$ cat src/rtl/if_pkg.sv
// if_pkg: shared widths, reset defaults and the fetch-buffer entry type.
package if_pkg;
  localparam int XLEN = 32;
  localparam logic [XLEN-1:0] RESET_PC = 32'h0000_0000;
  localparam int DEPTH = 2;
  localparam int ILEN_BYTES = 4;
  typedef struct packed {
    logic [XLEN-1:0] pc;
    logic [XLEN-1:0] instr;
  } fetch_entry_t;
  function automatic logic [XLEN-1:0] next_pc(input logic [XLEN-1:0] pc);
    return pc + XLEN'(ILEN_BYTES);
  endfunction
endpackage

$ cat src/rtl/if_fetch_unit_if.sv
// if_fetch_unit_if: imem request/response, EX redirect and ID handoff signals.
interface if_fetch_unit_if #(parameter int XLEN = if_pkg::XLEN);
  logic            imem_req_valid;
  logic            imem_req_ready;
  logic [XLEN-1:0] imem_req_addr;
  logic            imem_rsp_valid;
  logic [XLEN-1:0] imem_rsp_data;
  logic            redirect_valid;
  logic [XLEN-1:0] redirect_pc;
  logic            if_valid;
  logic            if_ready;
  logic [XLEN-1:0] if_pc;
  logic [XLEN-1:0] if_pc_plus4;
  logic [XLEN-1:0] if_instr;
  modport master (
    output imem_req_valid, imem_req_addr, if_valid, if_pc, if_pc_plus4, if_instr,
    input  imem_req_ready, imem_rsp_valid, imem_rsp_data, redirect_valid, redirect_pc, if_ready
  );
  modport slave (
    input  imem_req_valid, imem_req_addr, if_valid, if_pc, if_pc_plus4, if_instr,
    output imem_req_ready, imem_rsp_valid, imem_rsp_data, redirect_valid, redirect_pc, if_ready
  );
endinterface

$ cat src/rtl/if_fetch_fifo.sv
// if_fetch_fifo: synchronous FIFO with flush; push is accepted when full only alongside a pop.
module if_fetch_fifo #(
  parameter int WIDTH = 32,
  parameter int DEPTH = 2
) (
  input  logic                   clk,
  input  logic                   rst_n,
  input  logic                   flush,
  input  logic                   push,
  input  logic [WIDTH-1:0]       din,
  input  logic                   pop,
  output logic [WIDTH-1:0]       dout,
  output logic [$clog2(DEPTH):0] count,
  output logic                   full,
  output logic                   empty
);
  localparam int AW = $clog2(DEPTH);
  localparam int CW = AW + 1;
  logic [WIDTH-1:0] mem [DEPTH];
  logic [AW-1:0] rd_q, wr_q;
  logic do_push, do_pop;
  assign empty = count == '0;
  assign full = count == CW'(DEPTH);
  assign do_pop = pop & ~empty;
  assign do_push = push & (~full | do_pop);
  assign dout = mem[rd_q];
  always_ff @(posedge clk)
    if (do_push) mem[wr_q] <= din;
  always_ff @(posedge clk) begin
    if (!rst_n || flush) begin
      rd_q <= '0;
      wr_q <= '0;
      count <= '0;
    end else begin
      if (do_push) wr_q <= wr_q + 1'b1;
      if (do_pop) rd_q <= rd_q + 1'b1;
      count <= count + CW'(do_push) - CW'(do_pop);
    end
  end
endmodule

$ cat src/rtl/if_fetch_unit.sv
// if_fetch_unit: owns the PC, issues in-order imem fetches and buffers {pc, instr} for ID.
module if_fetch_unit #(
  parameter int XLEN = if_pkg::XLEN,
  parameter logic [XLEN-1:0] RESET_PC = if_pkg::RESET_PC,
  parameter int DEPTH = if_pkg::DEPTH
) (
  input logic            clk,
  input logic            rst_n,
  if_fetch_unit_if.master bus
);
  import if_pkg::*;
  localparam int CW = $clog2(DEPTH) + 1;
  logic [XLEN-1:0] pc_q, tag_pc;
  logic [CW-1:0] tag_count, buf_count, drop_q;
  logic tag_full, tag_empty, buf_full, buf_empty;
  logic rsp, drop_hit, accept, unused_ok;
  fetch_entry_t head, rsp_entry;
  // Tag FIFO occupancy is exactly the number of requests still awaiting a response.
  assign rsp = bus.imem_rsp_valid & ~tag_empty;
  assign drop_hit = rsp & (drop_q != '0);
  assign bus.imem_req_valid = rst_n & ~bus.redirect_valid & (int'(tag_count) + int'(buf_count) < DEPTH);
  assign bus.imem_req_addr = pc_q;
  assign accept = bus.imem_req_valid & bus.imem_req_ready;
  assign rsp_entry = '{pc: tag_pc, instr: bus.imem_rsp_data};
  assign bus.if_valid = rst_n & ~buf_empty;
  assign bus.if_pc = rst_n ? head.pc : '0;
  assign bus.if_pc_plus4 = rst_n ? next_pc(head.pc) : '0;
  assign bus.if_instr = rst_n ? head.instr : '0;
  assign unused_ok = &{1'b0, tag_full, buf_full};
  always_ff @(posedge clk) begin
    if (!rst_n) begin
      pc_q <= RESET_PC;
      drop_q <= '0;
    end else if (bus.redirect_valid) begin
      pc_q <= {bus.redirect_pc[XLEN-1:2], 2'b00};
      drop_q <= tag_count - CW'(rsp);
    end else begin
      if (accept) pc_q <= next_pc(pc_q);
      if (drop_hit) drop_q <= drop_q - 1'b1;
    end
  end
  if_fetch_fifo #(.WIDTH(XLEN), .DEPTH(DEPTH)) u_tag (
    .clk(clk), .rst_n(rst_n), .flush(1'b0),
    .push(accept), .din(pc_q), .pop(rsp), .dout(tag_pc),
    .count(tag_count), .full(tag_full), .empty(tag_empty)
  );
  // Redirect flush takes priority over a same-cycle push or pop inside the FIFO.
  if_fetch_fifo #(.WIDTH($bits(fetch_entry_t)), .DEPTH(DEPTH)) u_buf (
    .clk(clk), .rst_n(rst_n), .flush(bus.redirect_valid),
    .push(rsp & ~drop_hit), .din(rsp_entry), .pop(bus.if_valid & bus.if_ready), .dout(head),
    .count(buf_count), .full(buf_full), .empty(buf_empty)
  );
endmodule
$ cat src/flat_wrapper.sv
// flat-port wrapper written by rule: the top's interface ports become plain ports
module if_fetch_unit_flat import if_pkg::*;
#(
  parameter int XLEN = if_pkg::XLEN,
  parameter logic [XLEN-1:0] RESET_PC = if_pkg::RESET_PC,
  parameter int DEPTH = if_pkg::DEPTH
)
  (clk, rst_n, bus_imem_req_valid, bus_imem_req_addr, bus_if_valid, bus_if_pc, bus_if_pc_plus4, bus_if_instr, bus_imem_req_ready, bus_imem_rsp_valid, bus_imem_rsp_data, bus_redirect_valid, bus_redirect_pc, bus_if_ready);
  if_fetch_unit_if #(.XLEN(XLEN)) bus_i ();
  input logic clk;
  input logic rst_n;
  output wire logic [$bits(bus_i.imem_req_valid)-1:0] bus_imem_req_valid;
  output wire logic [$bits(bus_i.imem_req_addr)-1:0] bus_imem_req_addr;
  output wire logic [$bits(bus_i.if_valid)-1:0] bus_if_valid;
  output wire logic [$bits(bus_i.if_pc)-1:0] bus_if_pc;
  output wire logic [$bits(bus_i.if_pc_plus4)-1:0] bus_if_pc_plus4;
  output wire logic [$bits(bus_i.if_instr)-1:0] bus_if_instr;
  input wire logic [$bits(bus_i.imem_req_ready)-1:0] bus_imem_req_ready;
  input wire logic [$bits(bus_i.imem_rsp_valid)-1:0] bus_imem_rsp_valid;
  input wire logic [$bits(bus_i.imem_rsp_data)-1:0] bus_imem_rsp_data;
  input wire logic [$bits(bus_i.redirect_valid)-1:0] bus_redirect_valid;
  input wire logic [$bits(bus_i.redirect_pc)-1:0] bus_redirect_pc;
  input wire logic [$bits(bus_i.if_ready)-1:0] bus_if_ready;
  assign bus_imem_req_valid = bus_i.imem_req_valid;
  assign bus_imem_req_addr = bus_i.imem_req_addr;
  assign bus_if_valid = bus_i.if_valid;
  assign bus_if_pc = bus_i.if_pc;
  assign bus_if_pc_plus4 = bus_i.if_pc_plus4;
  assign bus_if_instr = bus_i.if_instr;
  assign bus_i.imem_req_ready = bus_imem_req_ready;
  assign bus_i.imem_rsp_valid = bus_imem_rsp_valid;
  assign bus_i.imem_rsp_data = bus_imem_rsp_data;
  assign bus_i.redirect_valid = bus_redirect_valid;
  assign bus_i.redirect_pc = bus_redirect_pc;
  assign bus_i.if_ready = bus_if_ready;
  if_fetch_unit #(.XLEN(XLEN), .RESET_PC(RESET_PC), .DEPTH(DEPTH)) u_core (.clk(clk), .rst_n(rst_n), .bus(bus_i));
endmodule
$ cat config.mk
export PLATFORM = ihp-sg13g2
export DESIGN_NAME = if_fetch_unit_flat
export DESIGN_NICKNAME = d
export VERILOG_FILES = /design/src/rtl/if_pkg.sv /design/src/rtl/if_fetch_unit_if.sv /design/src/rtl/if_fetch_fifo.sv /design/src/rtl/if_fetch_unit.sv /design/src/flat_wrapper.sv
export SDC_FILE = /design/constraint.sdc
export NUM_CORES = 1
export LEC_CHECK = 0
export BUFFER_PORTS_ARGS = -buffer_cell sg13g2_buf_2
export CAP_MARGIN = 20
export CELL_PAD_IN_SITES_DETAIL_PLACEMENT = 0
export CELL_PAD_IN_SITES_GLOBAL_PLACEMENT = 1
export CORE_ASPECT_RATIO = 0.75
export CORE_MARGIN = 20
export CORE_UTILIZATION = 39
export DETAILED_ROUTE_END_ITERATION = 8
export PLACE_DENSITY = 0.75
export SLEW_MARGIN = 25
export SYNTH_ARGS = -nofsm -noshare
export SYNTH_HDL_FRONTEND = slang
export SYNTH_SLANG_ARGS = --single-unit
$ cat constraint.sdc
create_clock -name clk -period 4 [get_ports clk]
set_input_delay 0 -clock clk [delete_from_list [all_inputs] [get_ports clk]]
set_output_delay 0 -clock clk [all_outputs]
set_load 0.1 [all_outputs]
After elaboration in Yosys (flattened, before gate mapping)
Memories as Yosys holds them, arrays and structs flattened. A register that Yosys moved wholly into a read port is not among the register bits.
Index checks and enable logic that the tools add are counted.
{ "totals": {"ff_bits": 42, "ramBits": 192, "output_inout_bits": 130, "wordCells": 71, "memories": 2} }
{ "mem_list": {"columns": ["name", "words", "width", "read_ports", "rd_clocked_by_memory_dff", "wr", "line", "source"], "rows": [
  ["u_core.u_buf.mem", 2, 64, 1, 1, 1, "if_fetch_fifo.sv:19", "logic [WIDTH-1:0] mem [DEPTH];"],
  ["u_core.u_tag.mem", 2, 32, 1, 1, 1, "if_fetch_fifo.sv:19", null]
]} }
{ "classes": {"add_sub_neg": 13, "n_lt_le_gt_ge": 1, "n_eq_ne": 2, "mux": 15, "bitwise": 21, "reduce_logical": 8} }
{ "op_table": {"columns": ["operator", "n"], "rows": [
  ["$mux 32", 5],
  ["$add 32x3->32 const B", 2],
  ["$lt 32x3->1 const B", 1],
  ["$and 1x1->1", 12],
  ["$mux 1", 8],
  ["$not 1->1", 7],
  ["$reduce_bool 2->1", 3],
  ["$sub 2x1->2", 3],
  ["$add 1x1->1 const B", 4],
  ["$add 2x1->2", 2],
  ["$eq 2x2->1 const B", 2],
  ["$logic_not 2->1", 2],
  ["$mux 2", 2],
  ["$add 2x2->3", 1],
  ["$or 1x1->1", 2],
  ["$reduce_or 2->1", 1],
  ["$sub 2x1->2 const B", 1],
  ["$logic_not 1->1", 1],
  ["$logic_or 1x1->1", 1]
]} }

Longest topological paths before layout
Gate-level depths: netlist of run 1.
{ "logic_depth": {"depth_word": 9, "mapped_depth": 10, "mapped_depth_nobuf": 6} }

Cells and area by module
From an unflattened synthesis of run 1, not the netlist that was laid out.
{ "unflattened": {"cells_unflattened": 1060, "area_unflattened_um2": 22505.3} }
{ "by_module_without_submodules": {"columns": ["mod", "n_inst", "cells_per_inst", "area_per_inst_um2", "seq_area_each_um2"], "rows": [
  ["if_fetch_fifo at u_core.u_buf", 1, 380, 10915.4, 6515.5],
  ["if_fetch_unit", 1, 472, 5812.8, 1567.6],
  ["if_fetch_fifo at u_core.u_tag", 1, 208, 5777.0, 3380.2]
]} }

Worst setup path before layout of run 1
OpenSTA, ideal clock, no wires.
{ "synth_path": {"path_type": "reg2out", "start": "register (tool-made name)", "end": "output port bus_if_pc_plus4[3]", "arrival_time_ns": 2.264, "path_slack_ns": 1.736, "stages_incl_launch_ff": 10, "path_buffers": 5, "cell_sequence": "dfrbpq_1 > buf_4 > buf_8 > buf_4 > buf_2 > buf_1 > nand2_1 > a21oi_1 > nor2_1 > nor2_1"} }
{ "synth_rtl": {"columns": ["item", "line", "source"], "rows": [
  ["end, declared", "flat_wrapper.sv:16", "output wire logic [$bits(bus_i.if_pc_plus4)-1:0] bus_if_pc_plus4;"]
]} }

==> flow_summary.yaml, run 1 <==
setup_path:
  cp.required_ns: 4.00
  critPathTopFamily: "buffers and inverters"
  cp_max_fo: 8
  rr_worst_depth: 8
  worstPathCellList: "buf_1 > buf_1 > buf_1 > mux2_1 > and2_1 > and4_1 > buf_1 > nand4_1 > xor2_1 > o21ai_1 > buf_2"
  crit_buf_inv: 5
  cp_slowest_cell: "buf_2"
  arrival_ns: 2.53
  ff2ff_setup_slack_ns: 1.88
  cp_slowest_stage_delay_ns: 0.27
  crit_path_start_kind: "register"
  crit_cells: 11
  critical_path_class: "register to output pin"
  cpMostUsedCell: "buf_1"
  cp-end-kind: "output pin"
layout:
  fin_util_pct: 51.5
  layout-area-overhead-vs-synth_pct: 28.4
  fin_nets: 1801
  seqCellArea_mm2: 0.0111
  fillers: 2963
  diodes: 0
  multi_input_area_mm2: 0.00908
  drive_gt1_share_pct: 13.8
sta:
  finalCritPeriodShare_pct: 63.2
  finalWorstSetupSlack_ns: 1.47
  finalSetupViolCount: 0
  worstMarginPinSlew_ns: 0.705
  drv_fanout: 0
  rsz0062_at_grt: "false"
  slew_viol_final: 0
  fin_skew_ns: 0.0108
  post-route-min-period_ns: 2.53
  max_freq_mhz: 396
  max-slew-margin-rel_pct: 71.9
  setup_tns_ns: 0
  hold_violations: 0
global_routing:
  track_usage_pct: 7.88
  grt_max_degree: 9
  overflow: 0
  antenna_found_initial: 0
  grt_first_pass_wirelength_mm: 69.4
  grt_pass1_vias: 10200
clock_network:
  cts_buffers: 38
  cts_buffer_depth: 3
  cts_num_sinks: 226
  post_cts.repair.setup_buffers: 0
  cts_tree: "built"
  cts.clk_slew.worst_paths_ns: 0.03
  clock_latency_ns: 0.30
  root_buffer: "buf_8"
  h-tree-depth: 3
detailed_routing:
  drt_iter0_markers: 312
  drc: 0
  drt_pass1_iterations: 4
  vias: 9400
  ant_nets: 0
  wl_per_cell_um: 26.3
  routed_wl_mm: 45.5
  via_per_inst: 5.42
hold_path:
  hold_path_class: "input port to register"
  min_delay_path_depth: 3
synthesis:
  seq_area_frac_synth_pct: 52.2
  yosysWarningCount: 1
  synth_area_mm2: 0.0212
  ys_types: 34
  netlist_instances: 1204
  ys_ff_latch: 226
  syn_area_per_cell_um2: 17.6
placed_design:
  portBuffers: 191
  dp_hpwl_mm: 35.8
  pre_cts_ws_ns: 1.77
  gp_congestion: 0.523
floorplanning:
  core_mm2: 0.0528
  die_h_um: 242
  die-area_mm2: 0.0749
  num_tap_cells: 0
  die_x_um: 309
  initial_core_util_pct: 40.2
  io_pins: 200
  fp-row-count: 52
outcome:
  status: "finished, final reports clean"
pwr:
  cellPowerDensity_mw_per_mm2: 251
  p_leak_nw: 1770
  vdd.ir_drop.worst_uv: 4670
flow_run:
  max_cap_viol_count: 0
## worst register-to-register path, stage by stage (launching register included)
cell and delay, ns:
dfrbpq_1 0.27, o21ai_1 0.19, nor3_1 0.25, o21ai_1 0.22, or2_1 0.25, buf_1 0.19
buf_1 0.19, buf_1 0.24, mux2_1 0.19
## final timing paths
path,startpoint,endpoint
min reg2reg,u_core.u_buf.mem[1][63]$_DFFE_PP_,u_core.u_buf.mem[1][63]$_DFFE_PP_
min,rst_n,u_core.u_buf.wr_q$_SDFFE_PP0P_
max reg2reg,u_core.u_tag.count[0]$_SDFF_PN0_,u_core.u_buf.mem[1][29]$_DFFE_PP_
max,register,bus_if_pc_plus4[18]
## layer usage
| metal | share of wire [%] | GRT usage (%) | up-vias | wire length, um |
|---|---|---|---|---|
| Metal3 | 50 | 14.3 | 92 | 22600 |
| Metal2 | 49 | 17.4 | 4177 | 22400 |
| Metal4 | 1.1 | 0 | 0 | 493 |
| Metal1 | - | - | 5131 | - |
| Metal5 | 0 | 0 | - | 0 |
## kinds of logic (layout without fill, tap and decap cells)
| group | after synthesis | after routing | share of synthesized area, % |
|---|---|---|---|
| multiplexers | 147 | 147 | 12.6 |
| XOR/XNOR | 25 | 25 | 1.71 |
| AO/OA/AOI/OAI | 240 | 240 | 10.6 |
| other | 2 | 232 | 0.0684 |
| flip-flops | 226 | 226 | 52.2 |
| AND/OR/NAND/NOR | 440 | 440 | 17.9 |
| buffers and inverters | 124 | 423 | 4.97 |
## layout by cell type (no fill, tap or decap), drive strengths merged, types with 4 or more instances in the layout
cell type / count
buf: 340
dfrbpq: 226
tiehi: 226
nand2: 153
mux2: 147
a21oi: 112
o21ai: 106
dlygate4sd3: 67
nor2: 60
nand2b: 51
nor2b: 35
and2: 30
nand3: 30
nor3: 26
inv: 16
nand4: 16
xnor2: 16
and3: 13
a22oi: 9
xor2: 9
nor4: 8
a21o: 7
and4: 7
a221oi: 6
tielo: 6
nand3b: 4
## layout make-up
type	count	area share, %
inverters	16	0.320
flip-flops and latches	226	40.7
repair buffers	365	13.2
multi-input cells	852	33.3
clock buffers	42	6.28
tie cells	232	6.18
## power by group
group	switching (mW)	internal (mW)
clock network	0.694	1.36
registers	0.115	3.44
logic	0.847	0.366
total	1.66	5.16
## cells in the mapped netlist (all sizes together)
cell type	number	area, um^2
nand3	30	272
and2	30	272
nand2b	51	463
xor2	9	131
a22oi	9	97.6
or3	2	25.4
inv	16	87.1
nor2b	35	318
nand3b	4	50.8
a21oi	112	1020
tiehi	1	7.26
nand4	16	174
and3	13	165
mux2	147	2670
nor2	60	435
or2	3	27.2
dfrbpq	226	11100
xnor2	16	232
and4	7	102
nor4	8	98.0
o21ai	106	962
or4	2	29.0
a221oi	6	87.1
nand2	153	1110
tielo	1	7.26
a21o	7	88.9
nor3	26	250
buf	108	967
## per-stage QoR
stage | power, mW | cell area (um^2) | hold slack (ns) | std cells
after floorplan | 4.46 | 22900 | 0.110 | 1434
after global placement | 4.74 | 24400 | 0.181 | 1624
after detailed placement | 4.75 | 24400 | 0.181 | 1624
after CTS | 6.86 | 27200 | 0.0493 | 1733
after global routing | 7.04 | 27200 | 0.0726 | 1733
final | 6.82 | 27200 | 0.0705 | 1733
## registers in the layout (all words and copies together), names as in the netlist, named ones only
name                      cells
u_core.bus.imem_req_addr     30
u_core.drop_q                 2
u_core.u_buf.count            2
u_core.u_buf.mem            124
u_core.u_buf.rd_q             1
u_core.u_buf.wr_q             1
u_core.u_tag.count            2
u_core.u_tag.mem             60
u_core.u_tag.rd_q             1
u_core.u_tag.wr_q             1
## timing repair
action | 4_1_cts | 5_1_grt
hold buffers | 67 | 0
resized for setup | 0 | 0
hold endpoints to repair | 97 | 0
No activity file was read; power rests on OpenSTA's default activity.
==> run 2, diff against run 1 <==
==> constraint.sdc (replaced) <==
create_clock -name clk -period 2.6 [get_ports clk]
set_input_delay 0 -clock clk [delete_from_list [all_inputs] [get_ports clk]]
set_output_delay 0 -clock clk [all_outputs]
set_load 0.1 [all_outputs]
==> flow_summary.yaml, run 2 (same netlist as run 1, synthesis figures left out) <==
floorplanning:
  initial_core_util_pct: 40.2
  num_tap_cells: 0
  fp-row-count: 52
  io_pins: 200
  die-area_mm2: 0.0749
  core_mm2: 0.0528
  die_x_um: 309
  die_h_um: 242
setup_path:
  critical_path_class: "register to output pin"
  cpMostUsedCell: "buf_1"
  crit_cells: 10
  worstPathCellList: "buf_1 > buf_1 > mux2_1 > and2_1 > nand3_1 > buf_1 > nand3b_1 > xor2_1 > nor2_1 > buf_2"
  cp_slowest_cell: "nand3_1"
  arrival_ns: 2.41
  cp.required_ns: 2.60
  crit_buf_inv: 4
  cp_max_fo: 8
  cp_slowest_stage_delay_ns: 0.37
  critPathTopFamily: "buffers and inverters"
  crit_path_start_kind: "register"
  cp-end-kind: "output pin"
  rr_worst_depth: 7
layout:
  layout_common_cells: "dfrbpq_1 (226), tiehi (226), buf_2 (188)"
  fillers: 2941
  regMostFlops: "u_core.u_buf.mem"
  seqCellArea_mm2: 0.0111
  fin_area_mm2: 0.0275
  layout-area-overhead-vs-synth_pct: 29.4
  multi_input_area_mm2: 0.00908
  drive_gt1_share_pct: 13.9
  largest_reg_flops: 124
  diodes: 0
  fin_nets: 1808
sta:
  worstMarginPinSlew_ns: 0.551
  max_freq_mhz: 416
  finalSetupViolCount: 0
  rsz0062_at_grt: "false"
  hold_violations: 0
  whs_ns: 0.0616
  setup_tns_ns: 0
  post-route-min-period_ns: 2.41
  slew_viol_final: 0
  finalCritPeriodShare_pct: 92.5
  fin_skew_ns: 0.00934
  max-slew-margin-rel_pct: 78.0
  drv_fanout: 0
global_routing:
  track_usage_pct: 7.87
  grt_max_degree: 9
  overflow: 0
  grt_pass1_vias: 10100
  grt_first_pass_wirelength_mm: 69.2
  antenna_found_initial: 0
detailed_routing:
  drt_pass1_iterations: 5
  via_per_inst: 5.43
  wl_per_cell_um: 26.2
  drt_iter0_markers: 324
  drc: 0
  routed_wl_mm: 45.6
  vias: 9445
  ant_nets: 0
placed_design:
  gp_congestion: 0.521
  dp_hpwl_mm: 35.8
  portBuffers: 191
  placed_area_mm2: 0.0246
hold_path:
  hold_path_class: "input port to register"
  min_delay_path_depth: 3
clock_network:
  cts_buffer_depth: 3
  cts-resized-gates: 0
  cts_tree: "built"
  root_buffer: "buf_8"
  cts_buffers: 38
  cts.clk_slew.worst_paths_ns: 0.02
  h-tree-depth: 3
  clock_latency_ns: 0.30
  cts_num_sinks: 226
pwr:
  cellPowerDensity_mw_per_mm2: 384
  vdd.ir_drop.worst_uv: 6670
  p_leak_nw: 1770
outcome:
  status: "finished, final reports clean"
flow_run:
  max_cap_viol_count: 0
[run 2: changes by cell type in the layout (fill, tap and decap cells not counted), sizes merged]
| cell | before | now |
|---|---|---|
| buf | 340 | 347 |
[run 2: stage by stage]
| step | power (mW) | worst slack (ns) | cells | utilization [%] |
|---|---|---|---|---|
| floorplan | 6.87 | 0.336 | 1434 | - |
| global placement | 7.32 | 0.554 | 1629 | 46.6 |
| detailed placement | 7.34 | 0.505 | 1629 | 46.6 |
| CTS | 10.6 | 0.162 | 1738 | 51.9 |
| global route | 10.9 | 0.0000848 | 1740 | 52.0 |
| finish | 10.5 | 0.194 | 1740 | 52.0 |
[run 2: where the power goes]
| part | switching (mW) | internal [mW] |
|---|---|---|
| sequential | 0.177 | 5.29 |
| clock | 1.08 | 2.09 |
| combinational | 1.30 | 0.588 |
| total | 2.56 | 7.97 |
[run 2: worst register-to-register path, stage by stage (launching register included)]
cell      delay, ns
dfrbpq_1       0.26
o21ai_1        0.17
nor3_1         0.23
o21ai_1        0.23
nand2b_1       0.29
buf_1          0.22
buf_1          0.25
mux2_1         0.19
[run 2: final timing paths]
path | to | startpoint | slack [ns]
worst max-delay path | bus_if_pc_plus4[10] | register | 0.19
worst max register to register | u_core.u_buf.mem[0][28]$_DFFE_PP_ | u_core.u_tag.count[0]$_SDFF_PN0_ | 0.64
worst min-delay path | u_core.u_buf.wr_q$_SDFFE_PP0P_ | bus_redirect_valid | 0.06
worst min register to register | u_core.u_tag.mem[1][16]$_DFFE_PP_ | u_core.u_tag.mem[1][16]$_DFFE_PP_ | 0.28
[run 2: layout make-up]
type,count,share of cell area (%)
Sequential cell,226,40.3
Tie cell,232,6.13
Multi-Input combinational cell,852,33.1
Timing Repair Buffer,372,13.9
Inverter,16,0.317
Clock buffer,42,6.23
[run 2: routing by layer]
metal / track usage, % / up-vias / routed length, um
Metal1: - / 5144 / -
Metal2: 17.5 / 4191 / 22600
Metal3: 14.2 / 110 / 22400
Metal4: 0 / 0 / 590
Metal5: 0 / - / 0
[run 2: timing repair]
item / in CTS / in global routing
hold buffers: 67 / 0
hold endpoints to repair: 97 / 0
endpoints found under the setup margin: 0 / 2
setup buffers: 0 / 2
